[src/rtl/simple_risc_pkg.sv]
// Shared decode constants for the simpleRISC core: opcode/op/cond fields,
// flag bit positions and the branch-class encoding used by the PC sequencer.
package simple_risc_pkg;

   localparam logic [2:0] OPC_B   = 3'b001;
   localparam logic [2:0] OPC_BL  = 3'b010;
   localparam logic [2:0] OPC_BLX = 3'b010;
   localparam logic [2:0] OPC_BX  = 3'b010;

   localparam logic [1:0] OP_B    = 2'b00;
   localparam logic [1:0] OP_BL   = 2'b11;
   localparam logic [1:0] OP_BLX  = 2'b10;
   localparam logic [1:0] OP_BX   = 2'b00;

   localparam logic [2:0] COND_AL  = 3'b000;
   localparam logic [2:0] COND_EQ  = 3'b001;
   localparam logic [2:0] COND_NE  = 3'b010;
   localparam logic [2:0] COND_LT  = 3'b011;
   localparam logic [2:0] COND_LE  = 3'b100;
   localparam logic [2:0] COND_BLX = 3'b111;

   localparam int Z_BIT = 0;
   localparam int N_BIT = 1;
   localparam int V_BIT = 2;

   typedef enum logic [2:0] {
      BR_NONE     = 3'd0,
      BR_COND     = 3'd1,
      BR_CALL_REL = 3'd2,
      BR_CALL_REG = 3'd3,
      BR_RET      = 3'd4
   } br_kind_e;

   // Evaluate a B-family condition against the {V,N,Z} flag vector.
   function automatic logic cond_holds(input logic [2:0] c, input logic [2:0] flags);
      logic lt;
      lt = flags[N_BIT] ^ flags[V_BIT];
      case (c)
         COND_AL: cond_holds = 1'b1;
         COND_EQ: cond_holds = flags[Z_BIT];
         COND_NE: cond_holds = ~flags[Z_BIT];
         COND_LT: cond_holds = lt;
         COND_LE: cond_holds = lt | flags[Z_BIT];
         default: cond_holds = 1'b0;
      endcase
   endfunction

endpackage

[src/rtl/pc_ras.sv]
// Circular return-address stack: a push while full overwrites the oldest
// entry and raises a sticky overflow flag; pops are only issued when non-empty.
module pc_ras #(
   parameter int DATA_W = 9,
   parameter int DEPTH  = 4
) (
   input  logic              clk,
   input  logic              reset,
   input  logic              push,
   input  logic              pop,
   input  logic [DATA_W-1:0] push_data,
   output logic [DATA_W-1:0] top,
   output logic              empty,
   output logic              overflow
);

   localparam int PTR_W = (DEPTH > 1) ? $clog2(DEPTH) : 1;
   localparam int CNT_W = $clog2(DEPTH + 1);
   localparam logic [PTR_W-1:0] PTR_ZERO = PTR_W'(0);
   localparam logic [PTR_W-1:0] PTR_ONE  = PTR_W'(1);
   localparam logic [PTR_W-1:0] PTR_MAX  = PTR_W'(DEPTH - 1);
   localparam logic [CNT_W-1:0] CNT_ZERO = CNT_W'(0);
   localparam logic [CNT_W-1:0] CNT_ONE  = CNT_W'(1);
   localparam logic [CNT_W-1:0] CNT_FULL = CNT_W'(DEPTH);

   logic [DATA_W-1:0] mem_r [DEPTH];
   logic [PTR_W-1:0]  wr_ptr_r;
   logic [CNT_W-1:0]  count_r;
   logic [PTR_W-1:0]  ptr_next_s;
   logic [PTR_W-1:0]  ptr_prev_s;
   logic              full_s;

   // Pointer neighbours with explicit wrap so non-power-of-2 widths stay safe.
   always_comb begin
      ptr_next_s = (wr_ptr_r == PTR_MAX)  ? PTR_ZERO : (wr_ptr_r + PTR_ONE);
      ptr_prev_s = (wr_ptr_r == PTR_ZERO) ? PTR_MAX  : (wr_ptr_r - PTR_ONE);
   end

   assign top    = mem_r[ptr_prev_s];
   assign empty  = (count_r == CNT_ZERO);
   assign full_s = (count_r == CNT_FULL);

   // Pointer, occupancy and sticky overflow bookkeeping.
   always_ff @(posedge clk) begin
      if (reset) begin
         wr_ptr_r <= PTR_ZERO;
         count_r  <= CNT_ZERO;
         overflow <= 1'b0;
      end else if (push) begin
         wr_ptr_r <= ptr_next_s;
         if (full_s) begin
            overflow <= 1'b1;
         end else begin
            count_r <= count_r + CNT_ONE;
         end
      end else if (pop) begin
         wr_ptr_r <= ptr_prev_s;
         count_r  <= count_r - CNT_ONE;
      end
   end

   // Entry storage; contents are only observed while the stack is non-empty.
   always_ff @(posedge clk) begin
      if (push && !reset) begin
         mem_r[wr_ptr_r] <= push_data;
      end
   end

endmodule

[src/rtl/pc_sequencer.sv]
// Program-counter unit: owns the PC, resolves branches/calls/returns on br_en,
// increments on inc_en, and tracks call depth through a return-address stack.
module pc_sequencer
   import simple_risc_pkg::*;
#(
   parameter int PC_W      = 9,
   parameter int IMM_W     = 8,
   parameter int RAS_DEPTH = 4,
   parameter int RESET_PC  = 0
) (
   input  logic             clk,
   input  logic             reset,
   input  logic             inc_en,
   input  logic             br_en,
   input  logic [2:0]       opcode,
   input  logic [1:0]       op,
   input  logic [2:0]       cond,
   input  logic [IMM_W-1:0] imm,
   input  logic [2:0]       zonk,
   input  logic [PC_W-1:0]  rd_data,
   output logic [PC_W-1:0]  pc_out,
   output logic             taken,
   output logic             link_we,
   output logic [PC_W-1:0]  link_out,
   output logic             ras_mismatch,
   output logic             ras_overflow,
   output logic             ras_underflow
);

   localparam int EXT_W = PC_W - IMM_W;
   localparam logic [PC_W-1:0] PC_RESET = PC_W'(RESET_PC);
   localparam logic [PC_W-1:0] PC_ONE   = PC_W'(1);
   localparam logic [PC_W-1:0] PC_ZERO  = PC_W'(0);

   br_kind_e          kind_s;
   logic [PC_W-1:0]   rel_target_s;
   logic              cond_ok_s;
   logic              ras_push_s;
   logic              ras_pop_s;
   logic [PC_W-1:0]   ras_top_s;
   logic              ras_empty_s;

   // Classify the instruction; anything outside the branch encodings is inert.
   always_comb begin
      kind_s = BR_NONE;
      if ((opcode == OPC_B) && (op == OP_B)) begin
         case (cond)
            COND_AL, COND_EQ, COND_NE, COND_LT, COND_LE: kind_s = BR_COND;
            default:                                     kind_s = BR_NONE;
         endcase
      end else if ((opcode == OPC_BL) && (op == OP_BL)) begin
         kind_s = BR_CALL_REL;
      end else if ((opcode == OPC_BLX) && (op == OP_BLX) && (cond == COND_BLX)) begin
         kind_s = BR_CALL_REG;
      end else if ((opcode == OPC_BX) && (op == OP_BX)) begin
         kind_s = BR_RET;
      end else begin
         kind_s = BR_NONE;
      end
   end

   assign rel_target_s = pc_out + {{EXT_W{imm[IMM_W-1]}}, imm};
   assign cond_ok_s    = cond_holds(cond, zonk);
   assign ras_push_s   = br_en && ((kind_s == BR_CALL_REL) || (kind_s == BR_CALL_REG));
   assign ras_pop_s    = br_en && (kind_s == BR_RET) && !ras_empty_s;

   pc_ras #(
      .DATA_W (PC_W),
      .DEPTH  (RAS_DEPTH)
   ) u_ras (
      .clk       (clk),
      .reset     (reset),
      .push      (ras_push_s),
      .pop       (ras_pop_s),
      .push_data (pc_out),
      .top       (ras_top_s),
      .empty     (ras_empty_s),
      .overflow  (ras_overflow)
   );

   // PC register and all registered outputs; br_en takes priority over inc_en.
   always_ff @(posedge clk) begin
      if (reset) begin
         pc_out        <= PC_RESET;
         taken         <= 1'b0;
         link_we       <= 1'b0;
         link_out      <= PC_ZERO;
         ras_mismatch  <= 1'b0;
         ras_underflow <= 1'b0;
      end else begin
         taken        <= 1'b0;
         link_we      <= 1'b0;
         ras_mismatch <= 1'b0;
         if (br_en) begin
            case (kind_s)
               BR_COND: begin
                  if (cond_ok_s) begin
                     pc_out <= rel_target_s;
                     taken  <= 1'b1;
                  end
               end
               BR_CALL_REL: begin
                  link_out <= pc_out;
                  link_we  <= 1'b1;
                  pc_out   <= rel_target_s;
                  taken    <= 1'b1;
               end
               BR_CALL_REG: begin
                  link_out <= pc_out;
                  link_we  <= 1'b1;
                  pc_out   <= rd_data;
                  taken    <= 1'b1;
               end
               BR_RET: begin
                  pc_out <= rd_data;
                  taken  <= 1'b1;
                  if (ras_empty_s) begin
                     ras_underflow <= 1'b1;
                  end else begin
                     ras_mismatch <= (ras_top_s != rd_data);
                  end
               end
               default: begin
                  pc_out <= pc_out;
               end
            endcase
         end else if (inc_en) begin
            pc_out <= pc_out + PC_ONE;
         end
      end
   end

endmodule

[config.mk]
export PLATFORM = ihp-sg13g2
export DESIGN_NAME = pc_sequencer
export DESIGN_NICKNAME = d
export VERILOG_FILES = /design/src/rtl/simple_risc_pkg.sv /design/src/rtl/pc_ras.sv /design/src/rtl/pc_sequencer.sv
export SDC_FILE = /design/constraint.sdc
export NUM_CORES = 1
export LEC_CHECK = 0
export BUFFER_PORTS_ARGS = -buffer_cell sg13g2_buf_2
export CAP_MARGIN = 20
export CORE_UTILIZATION = 58
export CTS_BUF_LIST = sg13g2_buf_8 sg13g2_buf_16
export CTS_CLUSTER_SIZE = 8
export DETAILED_ROUTE_END_ITERATION = 8
export GPL_ROUTABILITY_DRIVEN = 0
export PLACE_DENSITY = 0.82
export SKIP_CTS_REPAIR_TIMING = 1
export SLEW_MARGIN = 20
export SYNTH_ARGS = -nofsm -noshare
export SYNTH_HDL_FRONTEND = slang
export SYNTH_HIERARCHICAL = 1
export SYNTH_SLANG_ARGS = --single-unit
export TNS_END_PERCENT = 100
[constraint.sdc]
create_clock -name clk -period 1.58 [get_ports clk]
set_input_delay 0.079 -clock clk [delete_from_list [all_inputs] [get_ports clk]]
set_output_delay 0.079 -clock clk [all_outputs]
set_load 0.05 [all_outputs]
---- After elaboration in Yosys (flattened, before gate mapping) ----
Memories as Yosys holds them, arrays and structs flattened.
Index checks and enable logic that the tools add are counted.
storage, ports and cells
  memories kept ........................... 1
  RAM bits ................................ 36
  bits in registers ....................... 28
  input bits .............................. 32
  output and inout port bits .............. 23
  logic and storage cells ................. 91
memories
  name         depth  bits a word  rd ports  clocked after Yosys merged registers in  wr ports  line          text
  u_ras.mem_r  4      9            1         0                                        1         pc_ras.sv:26  logic [DATA_W-1:0] mem_r [DEPTH];
cells by class
  muxes and demuxes ....................... 22
  reduce and logical (&&, ||, !) cells .... 29
  equal/unequal tests ..................... 19
  add/subtract/negate cells ............... 6
  bitwise logic cells ..................... 5
operators by type and width
  operator                                                                  number
  9-bit 2-to-1 mux                                                          3
  9-bit one-hot mux with 3 select lines                                     1
  3-bit 2-to-1 mux                                                          7
  3-bit by 2-bit equality test with 1-bit output (second input constant)    5
  3-bit equality test (second input constant)                               4
  9-bit by 1-bit adder with 9-bit output (second input constant)            1
  9-bit adder                                                               1
  3-bit by 1-bit equality test with 1-bit output (second input constant)    3
  1-bit logical AND                                                         9
  9-bit inequality test                                                     1
  2-bit 2-to-1 mux                                                          4
  2-bit equality test (second input constant)                               3
  3-bit logical NOT                                                         2
  2-bit AND reduction                                                       3
  3-bit AND reduction                                                       2
  2-bit OR reduction                                                        3
  1-bit 2-to-1 mux                                                          5
  1-bit one-hot mux with 5 select lines                                     1
  5-bit OR reduction                                                        1
  2-bit logical NOT                                                         2
  4-bit by 2-bit inequality test with 1-bit output (second input constant)  1
  2-bit nonzero test                                                        2
  4-bit OR reduction                                                        1
  3-bit by 1-bit adder with 3-bit output (second input constant)            1
  other kinds (12)                                                          15

---- Depth between registers and ports, before layout ----
Gate-level depths: netlist of run 1.
  depth in word-level cells ............... 12
  gate-level depth with buffers ........... 9
  depth with buffers taken out ............ 7

---- Hierarchy ----
Netlist of run 1, hierarchy kept.
modules (own cells, without submodules)
  module        instances  sequential area each (um^2)  cells an instance  area each (um^2)
  pc_ras        1          2,057.5                      131                3,594.3
  pc_sequencer  1          1,077.8                      251                3,312.9

---- Least setup slack after synthesis of run 1 ----
Ideal clock, no wire load.
  path kind ............................... register to register
  start ................................... register pc_out[1]
  end ..................................... register pc_out[8]
  clock period less this slack ............ 1.577 ns
  data arrival time ....................... 1.439 ns
  path buffers ............................ 1
  setup time .............................. 0.138 ns
  slack ................................... 0.003 ns
  stages on the path, launching flop included .. 9
  required time ........................... 1.442 ns
  cells stage by stage .................... dfrbpq_1 > buf_8 > nand4_1 > nor2_1 > nand4_1 > xor2_1 > o21ai_1 > nor2b_1 > a221oi_1
between the ends
  word-level cells in the longest chain between the ends .. 4
  elaborated cells between the ends (all ways) .. 6
RTL lines
  element                                line                 text
  start, declared                        pc_sequencer.sv:21   output logic [PC_W-1:0] pc_out,
  start signal, assigned                 pc_sequencer.sv:98   pc_out <= rel_target_s;
  start signal, assigned                 pc_sequencer.sv:105  pc_out <= rel_target_s;
  start signal, assigned                 pc_sequencer.sv:111  pc_out <= rd_data;
  9-bit adder                            pc_sequencer.sv:62   assign rel_target_s = pc_out + {{EXT_W{imm[IMM_W-1]}}, imm};
  9-bit 2-to-1 mux                       pc_sequencer.sv:97   if (cond_ok_s) begin
  9-bit one-hot mux with 3 select lines  pc_sequencer.sv:95   case (kind_s)
  9-bit 2-to-1 mux (*)                   pc_sequencer.sv:94   if (br_en) begin
Every way passes the cells marked *; elsewhere a longest branch is shown, timed or not. The select of a mux whose other input is x is not followed.
A chain may end at the register's enable or synchronous reset.

---- Worst setup path in the final report of run 1 ----
  start ................................... register pc_out[0]
  end ..................................... register pc_out[8]
The elaborated chain is that of the path after synthesis.

==> results of run 1 <==
[tightest hold or removal path: cells and delay by family]
kind / cells / cell delay [ns]
compound gates: 1 / 0.06
simple gates: 2 / 0.13
buf+inv: 1 / 0.08
[synthesized netlist by cell type (all sizes together)]
master,count
or2,10
nand3,9
a21o,6
buf,16
tiehi,2
xor2,13
nor2b,13
dfrbpq,64
nand4,5
o21ai,20
a21oi,27
nand3b,3
and4,1
nor4,3
nand2b,5
a22oi,7
a221oi,6
and3,2
xnor2,13
mux4,9
inv,20
and2,4
nand2,42
nor2,24
nor3,12
mux2,46
[layer usage]
layer	GRT usage, %	wire length [um]	vias to the layer above
Metal1	-	-	1663
Metal2	26.05	7515	1574
Metal3	15.22	6413	180
Metal4	0.5039	962	2
Metal5	0	20	-
[report_power, final]
part	switching (mW)	internal, mW
clock	0.574	1.51
combinational	0.168	0.102
sequential	0.0147	2.22
total	0.756	3.84
[kinds of logic (layout without fill, tap and decap cells)]
logic type | Yosys count | after routing
compound gates | 66 | 66
mux | 55 | 55
flops | 64 | 64
xor+xnor | 26 | 26
other cells | 2 | 64
buf+inv | 36 | 136
simple gates | 133 | 133
[cells in the final DEF, fill, tap and decap left out, types with 6 or more instances in the layout]
cell type,count
a21o_1,6
a21oi_1,26
a221oi_1,6
a22oi_1,7
buf_1,40
buf_16,16
buf_2,56
dfrbpq_1,64
inv_1,20
mux2_1,46
mux4_1,9
nand2_1,42
nand3_1,9
nor2_1,24
nor2b_1,13
nor3_1,8
o21ai_1,20
or2_1,10
tiehi,64
xnor2_1,13
xor2_1,13
[per-stage QoR]
step | power, mW | std cells | setup slack, ns | area (um2)
after detailed placement | 2.514 | 525 | 0.05211 | 7931
after global routing | 4.715 | 544 | 0.02029 | 8705
final | 4.595 | 544 | 0.1012 | 8705
after global placement | 2.504 | 525 | 0.1353 | 7931
after CTS | 4.603 | 542 | 0.1091 | 8680
after floorplan | 2.427 | 444 | 0.002794 | 7357
[flip-flops by register name, indices dropped and copies added (netlist names)]
signal / cells
link_out: 9
ras_underflow: 1
pc_out: 9
u_ras/wr_ptr_r: 2
u_ras/mem_r: 36
u_ras/count_r: 3
ras_mismatch: 1
taken: 1
u_ras/overflow: 1
link_we: 1
[worst max path at each step]
stage                                      start                endpoint  slack [ns]  cells past startpoint
after global placement                     op[0]  pc_out[2]$_SDFFE_PP0P_        0.14                      9
after floorplan           pc_out[1]$_SDFFE_PP0P_  pc_out[8]$_SDFFE_PP0P_       0.003                      8
after detailed placement                   op[1]  pc_out[2]$_SDFFE_PP0P_        0.05                      9
final                     pc_out[0]$_SDFFE_PP0P_  pc_out[8]$_SDFFE_PP0P_        0.10                      8
after global routing      pc_out[0]$_SDFFE_PP0P_  pc_out[8]$_SDFFE_PP0P_        0.02                      8
after CTS                 pc_out[1]$_SDFFE_PP0P_  pc_out[7]$_SDFFE_PP0P_        0.11                      7
[final cells by class]
type | count | share of cell area, %
clock buffers | 17 | 8.608
inverters | 20 | 1.251
multi-input cells | 280 | 38.89
flip-flops and latches | 64 | 36.01
tie cells | 64 | 5.336
repair buffers | 99 | 9.900
==> flow_summary.json, run 1 <==
{
  "drv_cap": 0,
  "dr.pass1.iters": 5,
  "crit_chain": "buf_1 > nand4_1 > nor2_1 > nand4_1 > xor2_1 > o21ai_1 > nor2b_1 > a221oi_1",
  "pin_count": 55,
  "layout-drive-gt1-share_pct": 14.89,
  "seq_area_mm2": 0.003135,
  "synth_compound_area_share_pct": 9.715,
  "finalSetupViolations": 0,
  "synth.distinct_cells": 33,
  "nets": 578,
  "cts_sinks": 64,
  "start_util_pct": 60.16,
  "p_leak_nw": 231.2,
  "cts.clk_slew.worst_paths_ns": 0.03,
  "synth_warnings": 4,
  "reg2reg_to": "pc_out[8]$_SDFFE_PP0P_",
  "min_from": "op[0]",
  "holdPathEnd": "ras_underflow$_SDFFE_PP0P_",
  "clk_latency_ns": 0.30,
  "via_per_inst": 6.285,
  "portBuffers": 54,
  "antenna_cells": 0,
  "rrSetupSlack_ns": 0.10,
  "startpoint_type": "flip-flop",
  "ys_ff_latch": 64,
  "ff2ff_path_depth": 8,
  "fin_worst_skew_ns": 0.01156,
  "synth_top_cell_area_share_pct": 45.39,
  "synth_xor_xnor_area_share_pct": 5.464,
  "first_global_vias": 3441,
  "end_kind": "flip-flop",
  "area_delta_synth_final_pct": 26.03,
  "dp_hpwl_um": 11120,
  "final_antenna_net_count": 0,
  "grt_usage_pct": 10.10,
  "routedWlPerCell_um": 27.41,
  "rows": 28,
  "dieArea_mm2": 0.02077,
  "synth_area_leaders": "dfrbpq_1 45%, mux2_1 12%, mux4_1 5.0%, nand2_1 4.4%, a21oi_1 3.4%",
  "netlist_area_mm2": 0.006907,
  "netlist_instances": 382,
  "hold_viol": 0,
  "whs_ns": 0.08557,
  "cp_common_cell": "nand4_1",
  "min_period_ns": 1.479,
  "maxSlewViolCount": 0,
  "synthSimpleGateAreaFrac_pct": 16.79,
  "syn-mean-instance-area_um2": 18.08,
  "critPathBufInv": 1,
  "outcome": "finished with violations",
  "die_h_um": 144.1,
  "violations": "max-fanout violations",
  "crit_arrival_ns": 1.63,
  "worstPathRequired_ns": 1.74,
  "tap-cell-count": 0,
  "cts-htree-levels": 4,
  "die_w_um": 144.1,
  "slew_headroom_pct": 86.96,
  "root_buffer": "buf_8",
  "slowest_stage": "nand4_1",
  "vias": 3419,
  "hold_path_depth": 4,
  "final_util_pct": 75.82,
  "antenna_found_initial": 0,
  "cts_made_buffers": 17,
  "rsz0062_at_grt": "false",
  "grt.overflow.total": 0,
  "grt_pass1_wl_um": 23550,
  "fillCellCount": 493,
  "grt_max_degree": 17,
  "synthMuxAreaShare_pct": 17.05,
  "power_density_mw_per_mm2": 527.8,
  "ys_seq_area_share_pct": 45.39,
  "drtIter0Drc": 347,
  "peakVddDrop_mv": 15.64,
  "crit_path_max_fanout": 6,
  "critical_path_class": "reg2reg",
  "cts_tree": "built",
  "hp-class": "in2reg",
  "max_freq_ghz": 0.6762,
  "slowest_delay_ns": 0.21,
  "ctsLongestPathBuffers": 2,
  "setup_tns_ns": 0,
  "synth_comb_area_leader": "multiplexers",
  "timing.rr.start": "pc_out[0]$_SDFFE_PP0P_",
  "path_delay_family": "simple AND/OR/NAND/NOR gates",
  "postRouteWirelength_um": 14910,
  "yosys.area.top_type": "dfrbpq_1",
  "drv_fanout": 1,
  "multi_input_area_mm2": 0.003386,
  "core_area_mm2": 0.01148,
  "drc": 0,
  "tightest_slew_ns": 0.3268,
  "finalCritPeriodShare_pct": 93.59
}
Note: power is estimated with default switching activity, not from simulation.
==> run 2: changes to the inputs <==
--- a/config.mk
+++ b/config.mk
@@ -5,14 +5,14 @@
 export SDC_FILE = /design/constraint.sdc
 export NUM_CORES = 1
 export LEC_CHECK = 0
-export BUFFER_PORTS_ARGS = -buffer_cell sg13g2_buf_2
 export CAP_MARGIN = 20
-export CORE_UTILIZATION = 58
+export CORE_UTILIZATION = 59
 export CTS_BUF_LIST = sg13g2_buf_8 sg13g2_buf_16
 export CTS_CLUSTER_SIZE = 8
 export DETAILED_ROUTE_END_ITERATION = 8
+export DONT_BUFFER_PORTS = 1
 export GPL_ROUTABILITY_DRIVEN = 0
-export PLACE_DENSITY = 0.82
+export PLACE_DENSITY = 0.77
 export SKIP_CTS_REPAIR_TIMING = 1
 export SLEW_MARGIN = 20
 export SYNTH_ARGS = -nofsm -noshare
==> flow_summary.json, run 2 (synthesis results as in run 1) <==
{
  "drv_cap": 0,
  "cts-htree-levels": 4,
  "internal_power_mw": 3.815,
  "place_inst": 467,
  "p_leak_nw": 252.3,
  "first_global_vias": 3012,
  "final_area_mm2": 0.008216,
  "die_w_um": 143.2,
  "drc": 0,
  "grt_max_degree": 29,
  "timing.rr.start": "pc_out[0]$_SDFFE_PP0P_",
  "nets": 523,
  "setup_tns_ns": 0,
  "final_cell_mix": "64 x dfrbpq_1, 64 x tiehi, 46 x mux2_1",
  "clk_latency_ns": 0.29,
  "startpoint_type": "flip-flop",
  "rows": 28,
  "vias": 3037,
  "power_frac_clock_pct": 46.0,
  "cts_made_buffers": 17,
  "max_freq_ghz": 0.6705,
  "root_buffer": "buf_8",
  "dp_hpwl_um": 10280,
  "min_from": "op[1]",
  "ctsLongestPathBuffers": 2,
  "min_period_ns": 1.491,
  "drtIter0Drc": 205,
  "p_seq_share_pct": 49.4,
  "reg.largest.list": "u_ras/mem_r: 36 flops, link_out: 9 flops, pc_out: 9 flops",
  "drv_fanout": 2,
  "portBuffers": 0,
  "final_antenna_net_count": 0,
  "multi_input_area_mm2": 0.003386,
  "place_area_mm2": 0.007399,
  "swShare_pct": 15.93,
  "hold_viol": 2,
  "fin_cells": 489,
  "crit_arrival_ns": 1.67,
  "start_util_pct": 60.70,
  "grt_pass1_wl_um": 20850,
  "postRouteWirelength_um": 13420,
  "finalSetupViolations": 0,
  "p_sw_mw": 0.7228,
  "dieArea_mm2": 0.02051,
  "largest_register_ffs": 36,
  "via_per_inst": 6.211,
  "hp-class": "in2reg",
  "fin_ws_ns": 0.08851,
  "worstPathRequired_ns": 1.76,
  "end_kind": "flip-flop",
  "antenna_cells": 0,
  "grt.overflow.total": 0,
  "whs_ns": -0.004630,
  "reg2reg_to": "pc_out[6]$_SDFFE_PP0P_",
  "cts_sinks": 64,
  "area_delta_synth_final_pct": 18.94,
  "pin_count": 55,
  "core_area_mm2": 0.01138,
  "layout-drive-gt1-share_pct": 5.930,
  "die_h_um": 143.2,
  "tightest_slew_ns": 0.4659,
  "tap-cell-count": 0,
  "cts.clk_slew.worst_paths_ns": 0.03,
  "rrSetupSlack_ns": 0.09,
  "maxSlewViolCount": 0,
  "fin_worst_skew_ns": 0.005613,
  "holdPathEnd": "ras_underflow$_SDFFE_PP0P_",
  "antenna_found_initial": 0,
  "slew_headroom_pct": 81.42,
  "fillCellCount": 499,
  "critical_path_class": "reg2reg",
  "dr.pass1.iters": 4,
  "cts_tree": "built",
  "finalCritPeriodShare_pct": 94.40,
  "power_frac_comb_pct": 4.6,
  "seq_area_mm2": 0.003135,
  "hold_path_depth": 3,
  "violations": "negative hold slack, max-fanout violations",
  "grt_usage_pct": 9.416,
  "crit_path_max_fanout": 8,
  "routedWlPerCell_um": 27.43,
  "ff2ff_path_depth": 8,
  "peakVddDrop_mv": 4.446,
  "pre_cts_ws_ns": 0.03126,
  "outcome": "finished with violations",
  "largest_register": "u_ras/mem_r",
  "power_density_mw_per_mm2": 552.3
}
==> run 2: how the worst max path moves through the flow <==
stage | from | to | slack (ns) | cells after the start
3_5_place_dp | pc_out[0]$_SDFFE_PP0P_ | pc_out[8]$_SDFFE_PP0P_ | 0.03 | 7
6_report | pc_out[0]$_SDFFE_PP0P_ | pc_out[6]$_SDFFE_PP0P_ | 0.09 | 8
4_1_cts | pc_out[0]$_SDFFE_PP0P_ | pc_out[8]$_SDFFE_PP0P_ | 0.02 | 7
3_3_place_gp | pc_out[0]$_SDFFE_PP0P_ | pc_out[8]$_SDFFE_PP0P_ | 0.15 | 7
2_1_floorplan | pc_out[1]$_SDFFE_PP0P_ | pc_out[8]$_SDFFE_PP0P_ | 0.003 | 8
5_1_grt | pc_out[0]$_SDFFE_PP0P_ | pc_out[6]$_SDFFE_PP0P_ | -0.0007 | 8
==> run 2: layout make-up <==
cell class | instances | share of cell area, %
clock buffers | 17 | 9.121
multi-input cells | 280 | 41.21
repair buffers | 44 | 4.527
inverters | 20 | 1.325
flip-flops and latches | 64 | 38.16
tie cells | 64 | 5.654
==> run 2: critical path, cell delays in order, from the launching register on <==
cell and delay, ns:
dfrbpq_1 0.24, a22oi_1 0.14, o21ai_1 0.09, buf_2 0.10
a21o_1 0.12, a221oi_1 0.28, and4_1 0.23, nor4_1 0.04
a21o_1 0.12
==> run 2: per-layer routing <==
layer	up-vias	wire length, um	global-route usage (%)	part of all wire [%]
Metal3	111	5833	14.17	43
Metal1	1550	-	-	-
Metal4	0	598	0	4.5
Metal2	1376	6982	24.69	52
Metal5	-	0	0	0
==> run 2: metrics by stage <==
step | power [mW] | util (%)
final | 4.538 | 72.19
after global routing | 4.652 | 72.19
after CTS | 4.544 | 71.60
after detailed placement | 2.453 | 65.02
after global placement | 2.447 | 65.02
after floorplan | 2.427 | -
==> run 2: power by group through the flow <==
stage / Clock, mW / Combinational, mW / Sequential, mW
after floorplan: 0 / 0.149 / 2.28
after global placement: 0 / 0.188 / 2.26
after detailed placement: 0 / 0.192 / 2.26
after CTS: 2.11 / 0.194 / 2.24
after global routing: 2.18 / 0.233 / 2.24
final: 2.09 / 0.210 / 2.24
